## src/rtl/hazard_unit.sv

```systemverilog
// Pipeline hazard controller: memory-wait stalls with timeout, branch flushes and load-use stalls.
// Optional performance counters are built when HAZ_PERFCNT_EN is defined.
module hazard_unit #(
  parameter int AWIDTH      = 32,
  parameter int MEM_TIMEOUT = 16
) (
  input  logic              clk,
  input  logic              rst,
  input  logic [AWIDTH-1:0] Instr_D,
  input  logic [AWIDTH-1:0] Instr_X,
  input  logic              MemRdX,
  input  logic              RegWEnX,
  input  logic              BrTakenX,
  input  logic              DmemReqM,
  input  logic              DmemRdy,
  output logic              StallF,
  output logic              StallD,
  output logic              StallX,
  output logic              StallM,
  output logic              FlushD,
  output logic              FlushX,
  output logic              Err
`ifdef HAZ_PERFCNT_EN
  ,
  output logic [31:0]       StallCnt,
  output logic [31:0]       FlushCnt
`endif
);

  typedef enum logic [1:0] {RUN, MEMWAIT, ERR} state_t;

  localparam logic [7:0] WAIT_LIMIT = 8'(MEM_TIMEOUT - 1);

  state_t     state_q, state_d;
  logic [7:0] wait_cnt_q, wait_cnt_d;
  logic [7:0] wait_cnt_inc;
  logic [4:0] rs1, rs2, rd;
  logic       mem_wait;
  logic       load_use;
  logic       unused_instr_bits;

  assign rs1          = Instr_D[19:15];
  assign rs2          = Instr_D[24:20];
  assign rd           = Instr_X[11:7];
  assign mem_wait     = DmemReqM && !DmemRdy;
  assign load_use     = MemRdX && RegWEnX && (rd != 5'd0) && ((rd == rs1) || (rd == rs2));
  assign wait_cnt_inc = wait_cnt_q + 8'd1;

  assign unused_instr_bits = ^{Instr_D[AWIDTH-1:25], Instr_D[14:0], Instr_X[AWIDTH-1:12], Instr_X[6:0]};

  always_ff @(posedge clk) begin
    if (rst) begin
      state_q    <= RUN;
      wait_cnt_q <= 8'd0;
    end else begin
      state_q    <= state_d;
      wait_cnt_q <= wait_cnt_d;
    end
  end

  // Branch/load-use hazards are evaluated whenever the pipeline is free to advance,
  // including the cycle in which a memory wait is released.
  always_comb begin
    state_d    = state_q;
    wait_cnt_d = wait_cnt_q;
    StallF     = 1'b0;
    StallD     = 1'b0;
    StallX     = 1'b0;
    StallM     = 1'b0;
    FlushD     = 1'b0;
    FlushX     = 1'b0;
    Err        = 1'b0;

    unique case (state_q)
      RUN, MEMWAIT: begin
        if (mem_wait) begin
          StallF  = 1'b1;
          StallD  = 1'b1;
          StallX  = 1'b1;
          StallM  = 1'b1;
          state_d = MEMWAIT;
          if (state_q == RUN) begin
            wait_cnt_d = 8'd0;
          end else begin
            wait_cnt_d = wait_cnt_inc;
            if (wait_cnt_inc == WAIT_LIMIT) begin
              state_d = ERR;
            end
          end
        end else begin
          state_d    = RUN;
          wait_cnt_d = 8'd0;
          if (BrTakenX) begin
            FlushD = 1'b1;
            FlushX = 1'b1;
          end else if (load_use) begin
            StallF = 1'b1;
            StallD = 1'b1;
            FlushX = 1'b1;
          end
        end
      end
      ERR: begin
        StallF = 1'b1;
        StallD = 1'b1;
        StallX = 1'b1;
        StallM = 1'b1;
        Err    = 1'b1;
      end
      default: begin
        state_d    = RUN;
        wait_cnt_d = 8'd0;
      end
    endcase

    // Reset bubbles D and X and releases every stall regardless of state.
    if (rst) begin
      state_d    = RUN;
      wait_cnt_d = 8'd0;
      StallF     = 1'b0;
      StallD     = 1'b0;
      StallX     = 1'b0;
      StallM     = 1'b0;
      FlushD     = 1'b1;
      FlushX     = 1'b1;
      Err        = 1'b0;
    end
  end

`ifdef HAZ_PERFCNT_EN
  logic [31:0] stall_cnt_q, stall_cnt_d;
  logic [31:0] flush_cnt_q, flush_cnt_d;

  always_comb begin
    stall_cnt_d = stall_cnt_q + {31'd0, StallF};
    flush_cnt_d = flush_cnt_q + {31'd0, FlushX};
    if (rst) begin
      stall_cnt_d = 32'd0;
      flush_cnt_d = 32'd0;
    end
  end

  always_ff @(posedge clk) begin
    stall_cnt_q <= stall_cnt_d;
    flush_cnt_q <= flush_cnt_d;
  end

  assign StallCnt = stall_cnt_q;
  assign FlushCnt = flush_cnt_q;
`endif

endmodule

```

## config.mk

```make
export PLATFORM = asap7
export DESIGN_NAME = hazard_unit
export DESIGN_NICKNAME = d
export VERILOG_FILES = /design/src/rtl/hazard_unit.sv
export SDC_FILE = /design/constraint.sdc
export NUM_CORES = 1
export LEC_CHECK = 0
export BUFFER_PORTS_ARGS = -buffer_cell BUFx2_ASAP7_75t_R
export CAP_MARGIN = 20
export CORE_ASPECT_RATIO = 1.5
export CORE_MARGIN = 2
export CORE_UTILIZATION = 32
export CORNER = TC
export DETAILED_ROUTE_END_ITERATION = 8
export GPL_TIMING_DRIVEN = 0
export HOLD_SLACK_MARGIN = 6.0
export PLACE_DENSITY = 0.74
export REMOVE_ABC_BUFFERS = 1
export SYNTH_ARGS = -nofsm -noshare
export SYNTH_HDL_FRONTEND = slang
export SYNTH_SLANG_ARGS = --single-unit
```

## constraint.sdc

```tcl
# times in ps, capacitances in fF
create_clock -name clk -period 220 [get_ports clk]
set_input_delay 44 -clock clk [delete_from_list [all_inputs] [get_ports clk]]
set_output_delay 44 -clock clk [all_outputs]
set_load 1 [all_outputs]
```

-- After elaboration in Yosys (flattened, before gate mapping)
Index checks and enable logic that the tools add are counted.
- multiplexer cells: 25
- reduce and logical (&&, ||, !) cells: 9
- $add $sub $neg: 1
- eq/ne operators: 5
- operator list (operator ; count):
    $mux W1 ; 16
    $mux W8 ; 2
    $pmux W8 S2 ; 1
    $eq A5 B5 Y1 ; 2
    $add A8 B1 Y8 const B ; 1
    $eq A8 B4 Y1 const B ; 1
    $mux W2 ; 3
    $reduce_bool A5 Y1 ; 1
    $logic_and A1 B1 Y1 ; 4
    $pmux W1 S2 ; 2
    $pmux W2 S2 ; 1
    $eq A2 B1 Y1 const B ; 1
    $eq A2 B2 Y1 const B ; 1
    $logic_not A2 Y1 ; 1
    $reduce_or A2 Y1 ; 1
    $logic_not A1 Y1 ; 1
    $logic_or A1 B1 Y1 ; 1
- word-level logic and storage cells: 42
- input port bits: 71
- register bits after elaboration: 10

-- Depth between registers and ports, before layout
Gate-level depths: netlist of the first run.
- depth after elaboration: 8
- gate-level depth with buffers: 5
- mapped depth without buffers: 5

-- Least setup slack after synthesis of the first run
Ideal clock, no wire load.
- path type: flip-flop to output port
- start point: register state_q[1]
- end point: output port StallF
- cell stages (with the launch flop): 6
- buffers on the path: 1
- arrival time: 186.1 ps
- path slack: -10.1 ps
- cell sequence: DFFHQNx1 -> INVx1 -> OR4x1 -> NAND2x1 -> AO21x1 -> BUFx2
- word-level cells in the longest chain between the ends: 4
- elaborated cells on any way between the ends: 6
- those cells by class: eq/ne: 2; mux: 2; reduce/logical: 2
- ends and longest elaborated chain (element ; line ; source):
    start: declaration ; 34 ; state_t state_q, state_d;
    start signal: assignment ; 56 ; state_q <= state_d;
    $eq A2 B1 Y1 or $logic_not A2 Y1 (tied branches) ; - ;
    $reduce_or A2 Y1 ; - ;
    $pmux W1 S2 (*) ; - ;
    $mux W1 (*) ; - ;
    end: declaration ; 16 ; output logic StallF,
Every way passes the cells marked *; elsewhere a longest branch is shown, timed or not.

-- Worst setup path after layout of the first run
- start point: register state_q[1]
- end point: output port StallF
- word-level cells in the longest chain between the ends: 4
- elaborated cells on any way between the ends: 6
- those cells by class: eq/ne: 2; mux: 2; reduce/logical: 2
- ends and longest elaborated chain (element ; line ; source):
    $eq A2 B1 Y1 or $logic_not A2 Y1 (tied branches) ; 74 ; unique case (state_q)
    $reduce_or A2 Y1 ; 74 ;
    $pmux W1 S2 (*) ; 74 ;
    $mux W1 (*) ; 117 ; if (rst) begin
Marked as above.

==> results of run 1 <==
-- critical path, cell delays in order (launching register included) --
cell      delay, ps
DFFHQNx1         60
BUFx3            26
OR3x2            39
NAND2x2          17
AO21x1           21
BUFx3            19
-- cell families (layout without fill, tap and decap cells) --
kind of cell	Yosys count	after routing
xor+xnor	10	10
compound gates	26	26
flops	10	10
buf+inv	15	58
simple gates	23	23
-- metal layers --
metal | global-route usage, % | wire length [um] | up-vias
M1 | - | - | 382
M7 | 0 | 0 | -
M5 | 2.06 | 13 | 0
M3 | 7.74 | 142 | 61
M2 | 4.87 | 73 | 444
M6 | 0 | 0 | 0
M4 | 2.27 | 36 | 12
-- final cells by class --
type	instances	share of cell area, %
Clock buffer	4	2.14
Timing Repair Buffer	43	23.2
Tap cell	50	9.30
Sequential cell	10	18.7
Multi-Input combinational cell	59	43.1
Inverter	11	3.63
-- report_power, final --
group	internal [W]	total [W]	switching [W]
clock	0.0000222	0.0000419	0.0000197
combinational	0.0000218	0.0000345	0.0000127
sequential	0.0000573	0.0000594	0.00000214
total	0.000101	0.000136	0.0000345
-- worst max-delay path by stage --
stage                         endpoint  cells past startpoint  slack, ps
2_1_floorplan  state_q[1]$_SDFFE_PP0N_                      4        -16
3_5_place_dp   state_q[1]$_SDFFE_PP0N_                      4        -27
4_1_cts                         StallF                      5        -47
5_1_grt                         StallF                      5        -55
6_report                        StallF                      5        -47
3_3_place_gp   state_q[1]$_SDFFE_PP0N_                      4        -25
-- state kept, by name, summed over array words and instances, names as in the netlist --
signal and count:
wait_cnt_q 8, state_q 2
-- cells in the final DEF, fill, tap and decap left out --
| cell | instances |
|---|---|
| BUFx2 | 24 |
| BUFx3 | 19 |
| AO21x1 | 10 |
| XOR2x2 | 10 |
| INVx1 | 9 |
| DFFHQNx1 | 9 |
| OAI21x1 | 8 |
| OA21x2 | 7 |
| OR5x1 | 5 |
| OR3x1 | 3 |
| BUFx6f | 3 |
| NAND2x1 | 2 |
| AND4x1 | 2 |
| AND3x1 | 2 |
| NOR2x1 | 2 |
| INVx2 | 1 |
| OR3x2 | 1 |
| INVx6 | 1 |
| OR4x1 | 1 |
| NAND2x2 | 1 |
| AND5x2 | 1 |
| AO32x1 | 1 |
| AND2x2 | 1 |
| AND4x2 | 1 |
| OR2x2 | 1 |
| BUFx4f | 1 |
| DFFHQNx2 | 1 |
-- metrics by stage --
stage                     setup WS [ps]  total power [W]
final                             -46.8         0.000136
after global routing              -55.4         0.000139
after CTS                         -47.4         0.000135
after detailed placement          -26.8        0.0000926
after global placement            -25.1        0.0000920
after floorplan                   -15.6        0.0000803
-- repair_timing --
item / 4_1_cts / 5_1_grt
setup endpoints to repair: 11 / 13
setup buffers: 14 / 1
pin swaps: 5 / 2
gates resized for setup: 16 / 2
==> metrics.md, run 1 <==
| Metric | Value |
|---|---|
| Final setup violating endpoints | `8` |
| Placed wire-length estimate | `about 210 um` |
| Diode count | `0` |
| Synth-to-layout area growth | `49.9%` |
| CP endpoint kind | `output pin` |
| Initial DRC count | `1` |
| Die footprint | `~95 sq um` |
| Hold Crit Endpoint | `state_q[0]$_SDFFE_PP0N_` |
| IO buf count | `28` |
| Clock Latency Late Sink | `about 40 ps` |
| Max IR drop VDD | `0.00331 V` |
| First-pass GRT wire length | `between 400 and 500 um` |
| Fin area | `15.7 sq um` |
| Hold path depth | `4` |
| Largest family of logic cells by synthesized area | `compound AO/OA/AOI/OAI gates` |
| Max Cap Violations | `0` |
| Synth top area share | `between 20% and 30%` |
| Clock Path Buffers | `2` |
| CTS tree | `done` |
| Crit-path max FO | `3` |
| Synth area leaders | `DFFHQNx1 28%, XOR2x2 15%, OAI21x1 8.9%` |
| P per Cell Area | `8670 mW/mm^2` |
| Adder-Cell Fraction of Synth Area | `0%` |
| Reg2reg end | `wait_cnt_q[7]$_SDFFE_PP0N_` |
| Unique masters post-synth | `21` |
| Worst path required time | `about 180 ps` |
| GPL Wtd Cong | `~0.53` |
| Multi-input logic area | `6.75 sq um` |
| Tot GR Track Use | `under 10%` |
| Mapped Area | `roughly 10 sq um` |
| P_leak | `16.0 nW` |
| Critical path startpoint | `state_q[1]$_SDFFE_PP0N_` |
| Layout fillers | `164` |
| Simple-gate area share of the yosys netlist | `a little under a quarter` |
| Worst R2R Start | `state_q[1]$_SDFFE_PP0N_` |
| Pins Over Slew Limit | `0` |
| Number of synthesized register bits | `10` |
| Xor/xnor share of the synthesized area | `between 10% and 20%` |
| Post-route ant nets | `0` |
| Ports | `78` |
| Kind of critical path | `reg -> out` |
| Sequential area share after synthesis | `roughly 28%` |
| Nets@finish | `199` |
| Final Hold Viols | `0` |
| Layout cell share with drive strength beyond 1 | `a little under three fifths` |
| Final Hold Slack | `about 60 ps` |
| Clk_skew | `2.38 ps` |
| Cts bufs inserted | `3` |
| PnR worst setup slack | `-46.8 ps` |
| Async SR Flop Fraction | `0%` |
| WL/cell | `between 1 and 1.5 um` |
| Vias in the first global route | `~960` |
| Core area | `~31 sq um` |
| Global route overflow | `0` |
| Cell Area, Placed | `~14 sq um` |
| Max-Slew Margin vs Limit | `76.1%` |
| Status | `finished, violations left` |
| Most frequently used flop master after synthesis | `DFFHQNx1` |
| Clock Pin Slew Worst Setup and Hold Paths | `21 ps` |
| Hold Buf Count CTS | `0` |
| H-Tree Depth | `1` |
| Core Util, Final | `about half` |
| Initial cell density of the core | `between 30% and 40%` |
| Synth warnings | `1` |
| Hold Path Class | `in -> reg` |
| Die width | `between 8 and 9 um` |
| R2R cell count | `7` |
| Setup TNS | `-233 ps` |
| Clock root cell | `BUFx2` |
| Actual slew at the worst max-slew pin | `approximately 77 ps` |
| Placed insts | `158` |
| Clock Sinks | `10` |
| Final Non-Filler Cells | `177` |
| Register Area | `roughly 3 sq um` |
| RSZ-0062 raised after global routing | `yes` |
| DRC viols | `0` |
| Final worst path period share | `121%` |
| Synth Instances | `84` |
| Compound-Gate Fraction of Synth Area | `approximately 25%` |
| R2R Setup Slk | `-1 ps` |
| Post-synth top cells | `10 x AO21x1, 10 x DFFHQNx1, 10 x INVx1, 10 x XOR2x2, 8 x OAI21x1` |
| Mapped Avg Cell Area | `approximately 0.12 sq um` |
| DR pass1 iterations | `2` |
| Data arrival, critical path | `roughly 220 ps` |
| Critical path startpoint category | `register` |
| HP Start | `rst` |
| Failing checks | `setup timing` |
| Pin count of the biggest net entering global routing | `9` |
| Row cnt | `25` |
| DRT Wirelength | `between 200 and 300 um` |
| Via count | `around 900` |
| Period minus WS final | `267 ps` |
| Peak Freq | `3750 MHz` |
| Vias per cell | `around 5` |
| Die height | `around 11 um` |
| Yosys top cell by area | `DFFHQNx1` |
(Power assumes the default switching activity.)
==> inputs of run 2 (changes only) <==
--- a/config.mk
+++ b/config.mk
@@ -16,6 +16,7 @@
 export HOLD_SLACK_MARGIN = 6.0
 export PLACE_DENSITY = 0.74
 export REMOVE_ABC_BUFFERS = 1
+export SKIP_CTS_REPAIR_TIMING = 1
 export SYNTH_ARGS = -nofsm -noshare
 export SYNTH_HDL_FRONTEND = slang
 export SYNTH_SLANG_ARGS = --single-unit
==> run 2 against run 1 <==
Compared with the run above: the flow still finishes with violations (setup timing); global-route usage fell by 0.33 points; sequential power about the same; die area is the same; sequential share of layout area is 0.63 points higher; wire length decreased by 6.4%; critical path depth did not move; fmax fell by 2.8%; clock skew decreased by 0.083 ps; non-clock buffer count down 2; highest routed layer unchanged.
==> metrics.md, run 2 (synthesized netlist as in run 1, its figures left out) <==
| Metric | Value |
|---|---|
| Status | `finished, violations left` |
| Failing checks | `setup timing` |
| Commonest cells after routing, fill and taps aside | `29 x BUFx2, 15 x BUFx3, 10 x INVx1, 10 x AO21x1, 10 x XOR2x2` |
| Power share of the clock group | `30.6% (-0.3 points)` |
| Clock Pin Slew Worst Setup and Hold Paths | `20 ps (about the same)` |
| Initial cell density of the core | `33.7% (unchanged)` |
| Crit path max-delay family | `flip-flops` |
| Final Hold Slack | `50.6 ps (-9.44 ps)` |
| Data arrival, critical path | `231 ps (+8 ps)` |
| WL/cell | `1.42 um (-5.3%)` |
| Hold Path Class | `in -> reg` |
| Via count | `869 (-3.3%)` |
| CP endpoint kind | `output pin` |
| Register share of total power | `44.2% (+0.5 points)` |
| Core Util, Final | `48.9% (-1.6 points)` |
| Post-route ant nets | `0 (unchanged)` |
| Reg2reg end | `wait_cnt_q[7]$_SDFFE_PP0N_` |
| IO buf count | `28 (unchanged)` |
| Cts bufs inserted | `3 (unchanged)` |
| Layout cell share with drive strength beyond 1 | `56.0% (-1.5 points)` |
| Tot GR Track Use | `3.16% (-0.33 points)` |
| Crit path depth | `5 (unchanged)` |
| Most flops, register | `wait_cnt_q` |
| Clk_skew | `2.30 ps (-0.0834 ps)` |
| Global route overflow | `0 (unchanged)` |
| Max reg flops | `8 (unchanged)` |
| Core area | `31.0 sq um (unchanged)` |
| Max-Slew Margin vs Limit | `83.8% (+7.7 points)` |
| Worst path bufs/invs | `2 (unchanged)` |
| Clock Latency Late Sink | `40 ps (about the same)` |
| DRT Wirelength | `248 um (-6.4%)` |
| Critical path startpoint category | `register` |
| Slowest CP cell | `DFFHQNx1` |
| H-Tree Depth | `1 (unchanged)` |
| R2R Setup Slk | `3 ps (+4 ps)` |
| Final setup violating endpoints | `7 (-1)` |
| GPL Wtd Cong | `0.525 (unchanged)` |
| Vias in the first global route | `855 (-11%)` |
| Worst Setup EP | `StallF` |
| Worst R2R Start | `wait_cnt_q[3]$_SDFFE_PP0N_` |
| Crit-path max FO | `5 (+2)` |
| P_leak | `14.5 nW (-9.1%)` |
| Internal power | `0.000101 W (-0.18%)` |
| Ports | `78 (unchanged)` |
| Nets@finish | `197 (-1.0%)` |
| Clock Sinks | `10 (unchanged)` |
| Combinational share of power | `25.1% (-0.3 points)` |
| Final worst path period share | `125% (+3.5 points)` |
| DRC viols | `0 (unchanged)` |
| Die height | `11.0 um (unchanged)` |
| Worst path required time | `176 ps (about the same)` |
| Pin count of the biggest net entering global routing | `9 (unchanged)` |
| Max IR drop VDD | `0.00341 V (+3.2%)` |
| Vias per cell | `4.97 (-2.2%)` |
| RSZ-0062 raised after global routing | `yes` |
| Critical path startpoint | `state_q[1]$_SDFFE_PP0N_` |
| Max Cap Violations | `0 (unchanged)` |
| First-pass GRT wire length | `389 um (-8.9%)` |
| P per Cell Area | `8880 mW/mm^2 (+2.5%)` |
| Peak Freq | `3640 MHz (-2.8%)` |
| Period minus WS final | `275 ps (+7.79 ps)` |
| R2R cell count | `4 (-3)` |
| CTS tree | `done` |
| DR pass1 iterations | `3 (+1)` |
| Synth-to-layout area growth | `45.0%` |
| Commonest non-fill, non-tap cell in the layout | `BUFx2` |
| Regs by FF count | `wait_cnt_q (8), state_q (2)` |
| Pre-CTS setup slack | `-26.8 ps (unchanged)` |
| Die width | `8.67 um (unchanged)` |
| Initial DRC count | `4 (+3)` |
| Clock Path Buffers | `2 (unchanged)` |
| Cell chain of the critical path | `INVx1 > OR4x1 > NAND2x1 > AO21x1 > BUFx2` |
| Die footprint | `95.3 sq um (unchanged)` |
| Clock root cell | `BUFx2` |
| PnR worst setup slack | `-54.5 ps (-7.79 ps)` |
| Crit path largest cell delay | `69 ps (+9 ps)` |
| Final Hold Viols | `0 (unchanged)` |
| Row cnt | `25 (unchanged)` |
| Placed wire-length estimate | `210 um (unchanged)` |
| Switching part of the total | `24.9% (-0.50 points)` |
| Sw power | `0.0000336 W (-2.8%)` |
| Pins Over Slew Limit | `0 (unchanged)` |
| Diode count | `0 (unchanged)` |
| Kind of critical path | `reg -> out` |
| Actual slew at the worst max-slew pin | `51.9 ps (-24.7 ps)` |
-- run 2: cell count changes in the layout (fill, tap and decap cells not counted), sizes merged --
cell,delta
BUF,-2
-- run 2: power by group through the flow --
stage / combinational [W] / clock, W / sequential, W
2_1_floorplan: 0.0000180 / 0 / 0.0000624
3_3_place_gp: 0.0000293 / 0 / 0.0000627
3_5_place_dp: 0.0000298 / 0 / 0.0000628
4_1_cts: 0.0000299 / 0.0000418 / 0.0000607
5_1_grt: 0.0000352 / 0.0000434 / 0.0000597
6_report: 0.0000339 / 0.0000413 / 0.0000596
-- run 2: cell type report --
cell class	count	area [sq um]
sequential	10	2.93
tap	50	1.46
inverter	11	0.525
clock buffer	4	0.335
timing repair buffer	41	3.21
fill	171	15.8
multi-input combinational	59	6.71
-- run 2: per-stage QoR --
| step | instances | power (W) | setup TNS, ps | area, sq um |
|---|---|---|---|---|
| 2_1_floorplan | 80 | 0.0000803 | -29.5 | 10.1 |
| 3_3_place_gp | 158 | 0.0000920 | -127 | 13.6 |
| 3_5_place_dp | 158 | 0.0000926 | -141 | 13.6 |
| 4_1_cts | 162 | 0.000132 | -366 | 13.9 |
| 5_1_grt | 175 | 0.000138 | -316 | 15.2 |
| 6_report | 175 | 0.000135 | -254 | 15.2 |
-- run 2: worst register-to-register path: cells and delay by family, from the launching register on --
kind,cells,stage delay [ps]
AND/OR/NAND/NOR,2,105
flip-flops,1,63
AO/OA/AOI/OAI,2,46
-- run 2: how the worst min path moves through the flow --
stage | slack, ps | startpoint | to | cells past startpoint
3_3_place_gp | 68 | wait_cnt_q[7]$_SDFFE_PP0N_ | wait_cnt_q[7]$_SDFFE_PP0N_ | 2
3_5_place_dp | 69 | wait_cnt_q[7]$_SDFFE_PP0N_ | wait_cnt_q[7]$_SDFFE_PP0N_ | 1
6_report | 51 | rst | wait_cnt_q[0]$_SDFFE_PP0N_ | 4
4_1_cts | 44 | rst | state_q[0]$_SDFFE_PP0N_ | 3
2_1_floorplan | 64 | rst | state_q[0]$_SDFFE_PP0N_ | 2
5_1_grt | 53 | rst | wait_cnt_q[0]$_SDFFE_PP0N_ | 4
-- run 2: per-layer routing --
| layer | vias to the layer above | GRT usage (%) | wire, um |
|---|---|---|---|
| M6 | 0 | 0 | 0 |
| M4 | 11 | 2.40 | 36 |
| M1 | 378 | - | - |
| M7 | - | 0 | 0 |
| M5 | 0 | 1.72 | 10 |
| M3 | 47 | 6.61 | 127 |
| M2 | 433 | 4.69 | 75 |
==> inputs of run 3 (changes only) <==
--- a/config.mk
+++ b/config.mk
@@ -9,12 +9,13 @@
 export CAP_MARGIN = 20
 export CORE_ASPECT_RATIO = 1.5
 export CORE_MARGIN = 2
-export CORE_UTILIZATION = 32
+export CORE_UTILIZATION = 34
 export CORNER = TC
 export DETAILED_ROUTE_END_ITERATION = 8
 export GPL_TIMING_DRIVEN = 0
 export HOLD_SLACK_MARGIN = 6.0
-export PLACE_DENSITY = 0.74
+export MAX_ROUTING_LAYER = M5
+export PLACE_DENSITY = 0.77
 export REMOVE_ABC_BUFFERS = 1
 export SKIP_CTS_REPAIR_TIMING = 1
 export SYNTH_ARGS = -nofsm -noshare
==> run 3 against run 2 <==
Compared with the run above: largest cell class unchanged; setup slack better by 8.0 ps; combinational power is 7.7% lower; critical endpoint is now StallD; cell count is 5.1% lower; critical path depth stayed put; core utilization is 2.7 points higher; critical path type unchanged; register-to-register slack worse by 24 ps; fmax is 3.0% higher; the run still ends with setup timing unresolved; global-route usage is 1.4 points higher.
==> metrics.md, run 3 (synthesized netlist as in run 1, its figures left out) <==
| Metric | Value |
|---|---|
| Crit path largest cell delay | `57 ps (-12 ps)` |
| Clock Latency Late Sink | `39 ps (about the same)` |
| Pin count of the biggest net entering global routing | `9 (unchanged)` |
| Status | `finished, violations left` |
| Critical path startpoint | `state_q[1]$_SDFFE_PP0N_` |
| Regs by FF count | `wait_cnt_q (8), state_q (2)` |
| Critical path startpoint category | `register` |
| Clock root cell | `BUFx2` |
| Commonest cells after routing, fill and taps aside | `24 x BUFx2, 10 x INVx1, 10 x AO21x1, 10 x XOR2x2, 10 x DFFHQNx1` |
| Failing checks | `setup timing` |
| Commonest non-fill, non-tap cell in the layout | `BUFx2` |
| Via count | `859 (-1.2%)` |
| GPL Wtd Cong | `0.620 (+18%)` |
| Worst R2R Start | `wait_cnt_q[0]$_SDFFE_PP0N_` |
| Ports | `78 (unchanged)` |
| Period minus WS final | `267 ps (-8.03 ps)` |
| Pre-CTS setup slack | `-24.9 ps (+1.91 ps)` |
| Die width | `8.53 um (-1.6%)` |
| P per Cell Area | `8290 mW/mm^2 (-6.6%)` |
| Final setup violating endpoints | `13 (+6)` |
| Clk_skew | `2.16 ps (-0.135 ps)` |
| Max reg flops | `8 (unchanged)` |
| Diode count | `0 (unchanged)` |
| CTS tree | `done` |
| Clock Sinks | `10 (unchanged)` |
| Max IR drop VDD | `0.00356 V (+4.3%)` |
| Cts bufs inserted | `3 (unchanged)` |
| Placed wire-length estimate | `205 um (-2.4%)` |
| Worst path required time | `176 ps (about the same)` |
| Max-Slew Margin vs Limit | `76.9% (-6.9 points)` |
| Most frequent CP cell | `BUFx3` |
| Max Cap Violations | `0 (unchanged)` |
| Crit-path max FO | `4 (-1)` |
| Core Util, Final | `51.6% (+2.7 points)` |
| HP Start | `rst` |
| Peak Freq | `3750 MHz (+3.0%)` |
| Tot GR Track Use | `4.55% (+1.4 points)` |
| WL/cell | `1.52 um (+7.1%)` |
| PnR worst setup slack | `-46.5 ps (+8.03 ps)` |
| DRC viols | `0 (unchanged)` |
| Row cnt | `24 (-4.0%)` |
| Final Hold Viols | `0 (unchanged)` |
| Data arrival, critical path | `223 ps (-8 ps)` |
| Actual slew at the worst max-slew pin | `73.8 ps (+22.0 ps)` |
| Post-route ant nets | `0 (unchanged)` |
| RSZ-0062 raised after global routing | `yes` |
| Cell chain of the critical path | `BUFx3 > AND4x1 > AND3x1 > AO21x1 > BUFx3` |
| DRT Wirelength | `252 um (+1.6%)` |
| First-pass GRT wire length | `395 um (+1.5%)` |
| CP endpoint kind | `output pin` |
| Die height | `10.8 um (-1.9%)` |
| DR pass1 iterations | `2 (-1)` |
| P_leak | `14.4 nW (-0.73%)` |
| Hold Path Class | `in -> reg` |
| H-Tree Depth | `1 (unchanged)` |
| Synth-to-layout area growth | `41.7%` |
| Pins Over Slew Limit | `0 (unchanged)` |
| Core area | `28.7 sq um (-7.4%)` |
| Setup TNS | `-312 ps (-57.5 ps)` |
| Initial cell density of the core | `36.4% (+2.7 points)` |
| Initial DRC count | `9 (+5)` |
| Kind of critical path | `reg -> out` |
| Die footprint | `92.0 sq um (-3.5%)` |
| IO buf count | `28 (unchanged)` |
| Layout cell share with drive strength beyond 1 | `51.7% (-4.3 points)` |
| Final worst path period share | `121% (-3.7 points)` |
| Vias in the first global route | `872 (+2.0%)` |
| Global route overflow | `0 (unchanged)` |
| Most flops, register | `wait_cnt_q` |
| Clock Path Buffers | `2 (unchanged)` |
| Vias per cell | `5.17 (+4.2%)` |
| Nets@finish | `191 (-3.0%)` |
| Power, Total | `0.000123 W (-8.8%)` |
| Clock Pin Slew Worst Setup and Hold Paths | `18 ps (-3 ps)` |
| Slowest CP cell | `DFFHQNx1` |
[run 3: cell count changes in the layout (fill, tap and decap cells not counted), sizes merged]
cell | previous run | this run
BUF | 45 | 38
[run 3: cell type report]
| cell class | instances | area [sq um] |
|---|---|---|
| fill | 160 | 13.9 |
| multi-input combinational | 59 | 6.69 |
| timing repair buffer | 35 | 3.05 |
| sequential | 10 | 2.92 |
| tap | 48 | 1.40 |
| inverter | 11 | 0.539 |
| clock buffer | 3 | 0.219 |
[run 3: routing by layer]
metal	share of wire [%]	vias to the layer above	wire length, um	track usage (%)
M7	0	-	0	-
M6	0	0	0	-
M5	0.79	0	2	1.09
M4	25	4	64	5.16
M3	44	45	111	6.01
M2	29	445	73	5.34
M1	-	365	-	-
[run 3: path summary, 6_finish.rpt]
path / endpoint / slack [ps] / depth (start not counted)
worst max-delay path: StallD / -47 / 5
worst min register to register: wait_cnt_q[7]$_SDFFE_PP0N_ / 70 / 2
worst max register to register: state_q[1]$_SDFFE_PP0N_ / -22 / 4
worst min-delay path: state_q[0]$_SDFFE_PP0N_ / 47 / 3
[run 3: through the flow]
| step | instances | cell area (sq um) | hold slack, ps |
|---|---|---|---|
| 2_1_floorplan | 80 | 10.1 | 63.8 |
| 6_report | 166 | 14.8 | 46.6 |
| 3_5_place_dp | 156 | 13.5 | 68.6 |
| 3_3_place_gp | 156 | 13.5 | 68.4 |
| 4_1_cts | 159 | 13.7 | 45.9 |
| 5_1_grt | 166 | 14.8 | 45.1 |
[run 3: power breakdown]
part	total, W	switching (W)	leakage, nW	internal (W)
clock network	0.0000306	0.0000166	0.205	0.0000140
registers	0.0000609	0.00000336	2.21	0.0000576
logic	0.0000313	0.0000109	12.0	0.0000204
total	0.000123	0.0000309	14.4	0.0000920
[run 3: critical path, delay by kind of cell, from the launching register on]
| family | cells | cell delay, ps |
|---|---|---|
| AOI/OAI and AO/OA | 1 | 23 |
| buffers and inverters | 2 | 44 |
| DFF | 1 | 57 |
| and+or+nand+nor | 2 | 59 |
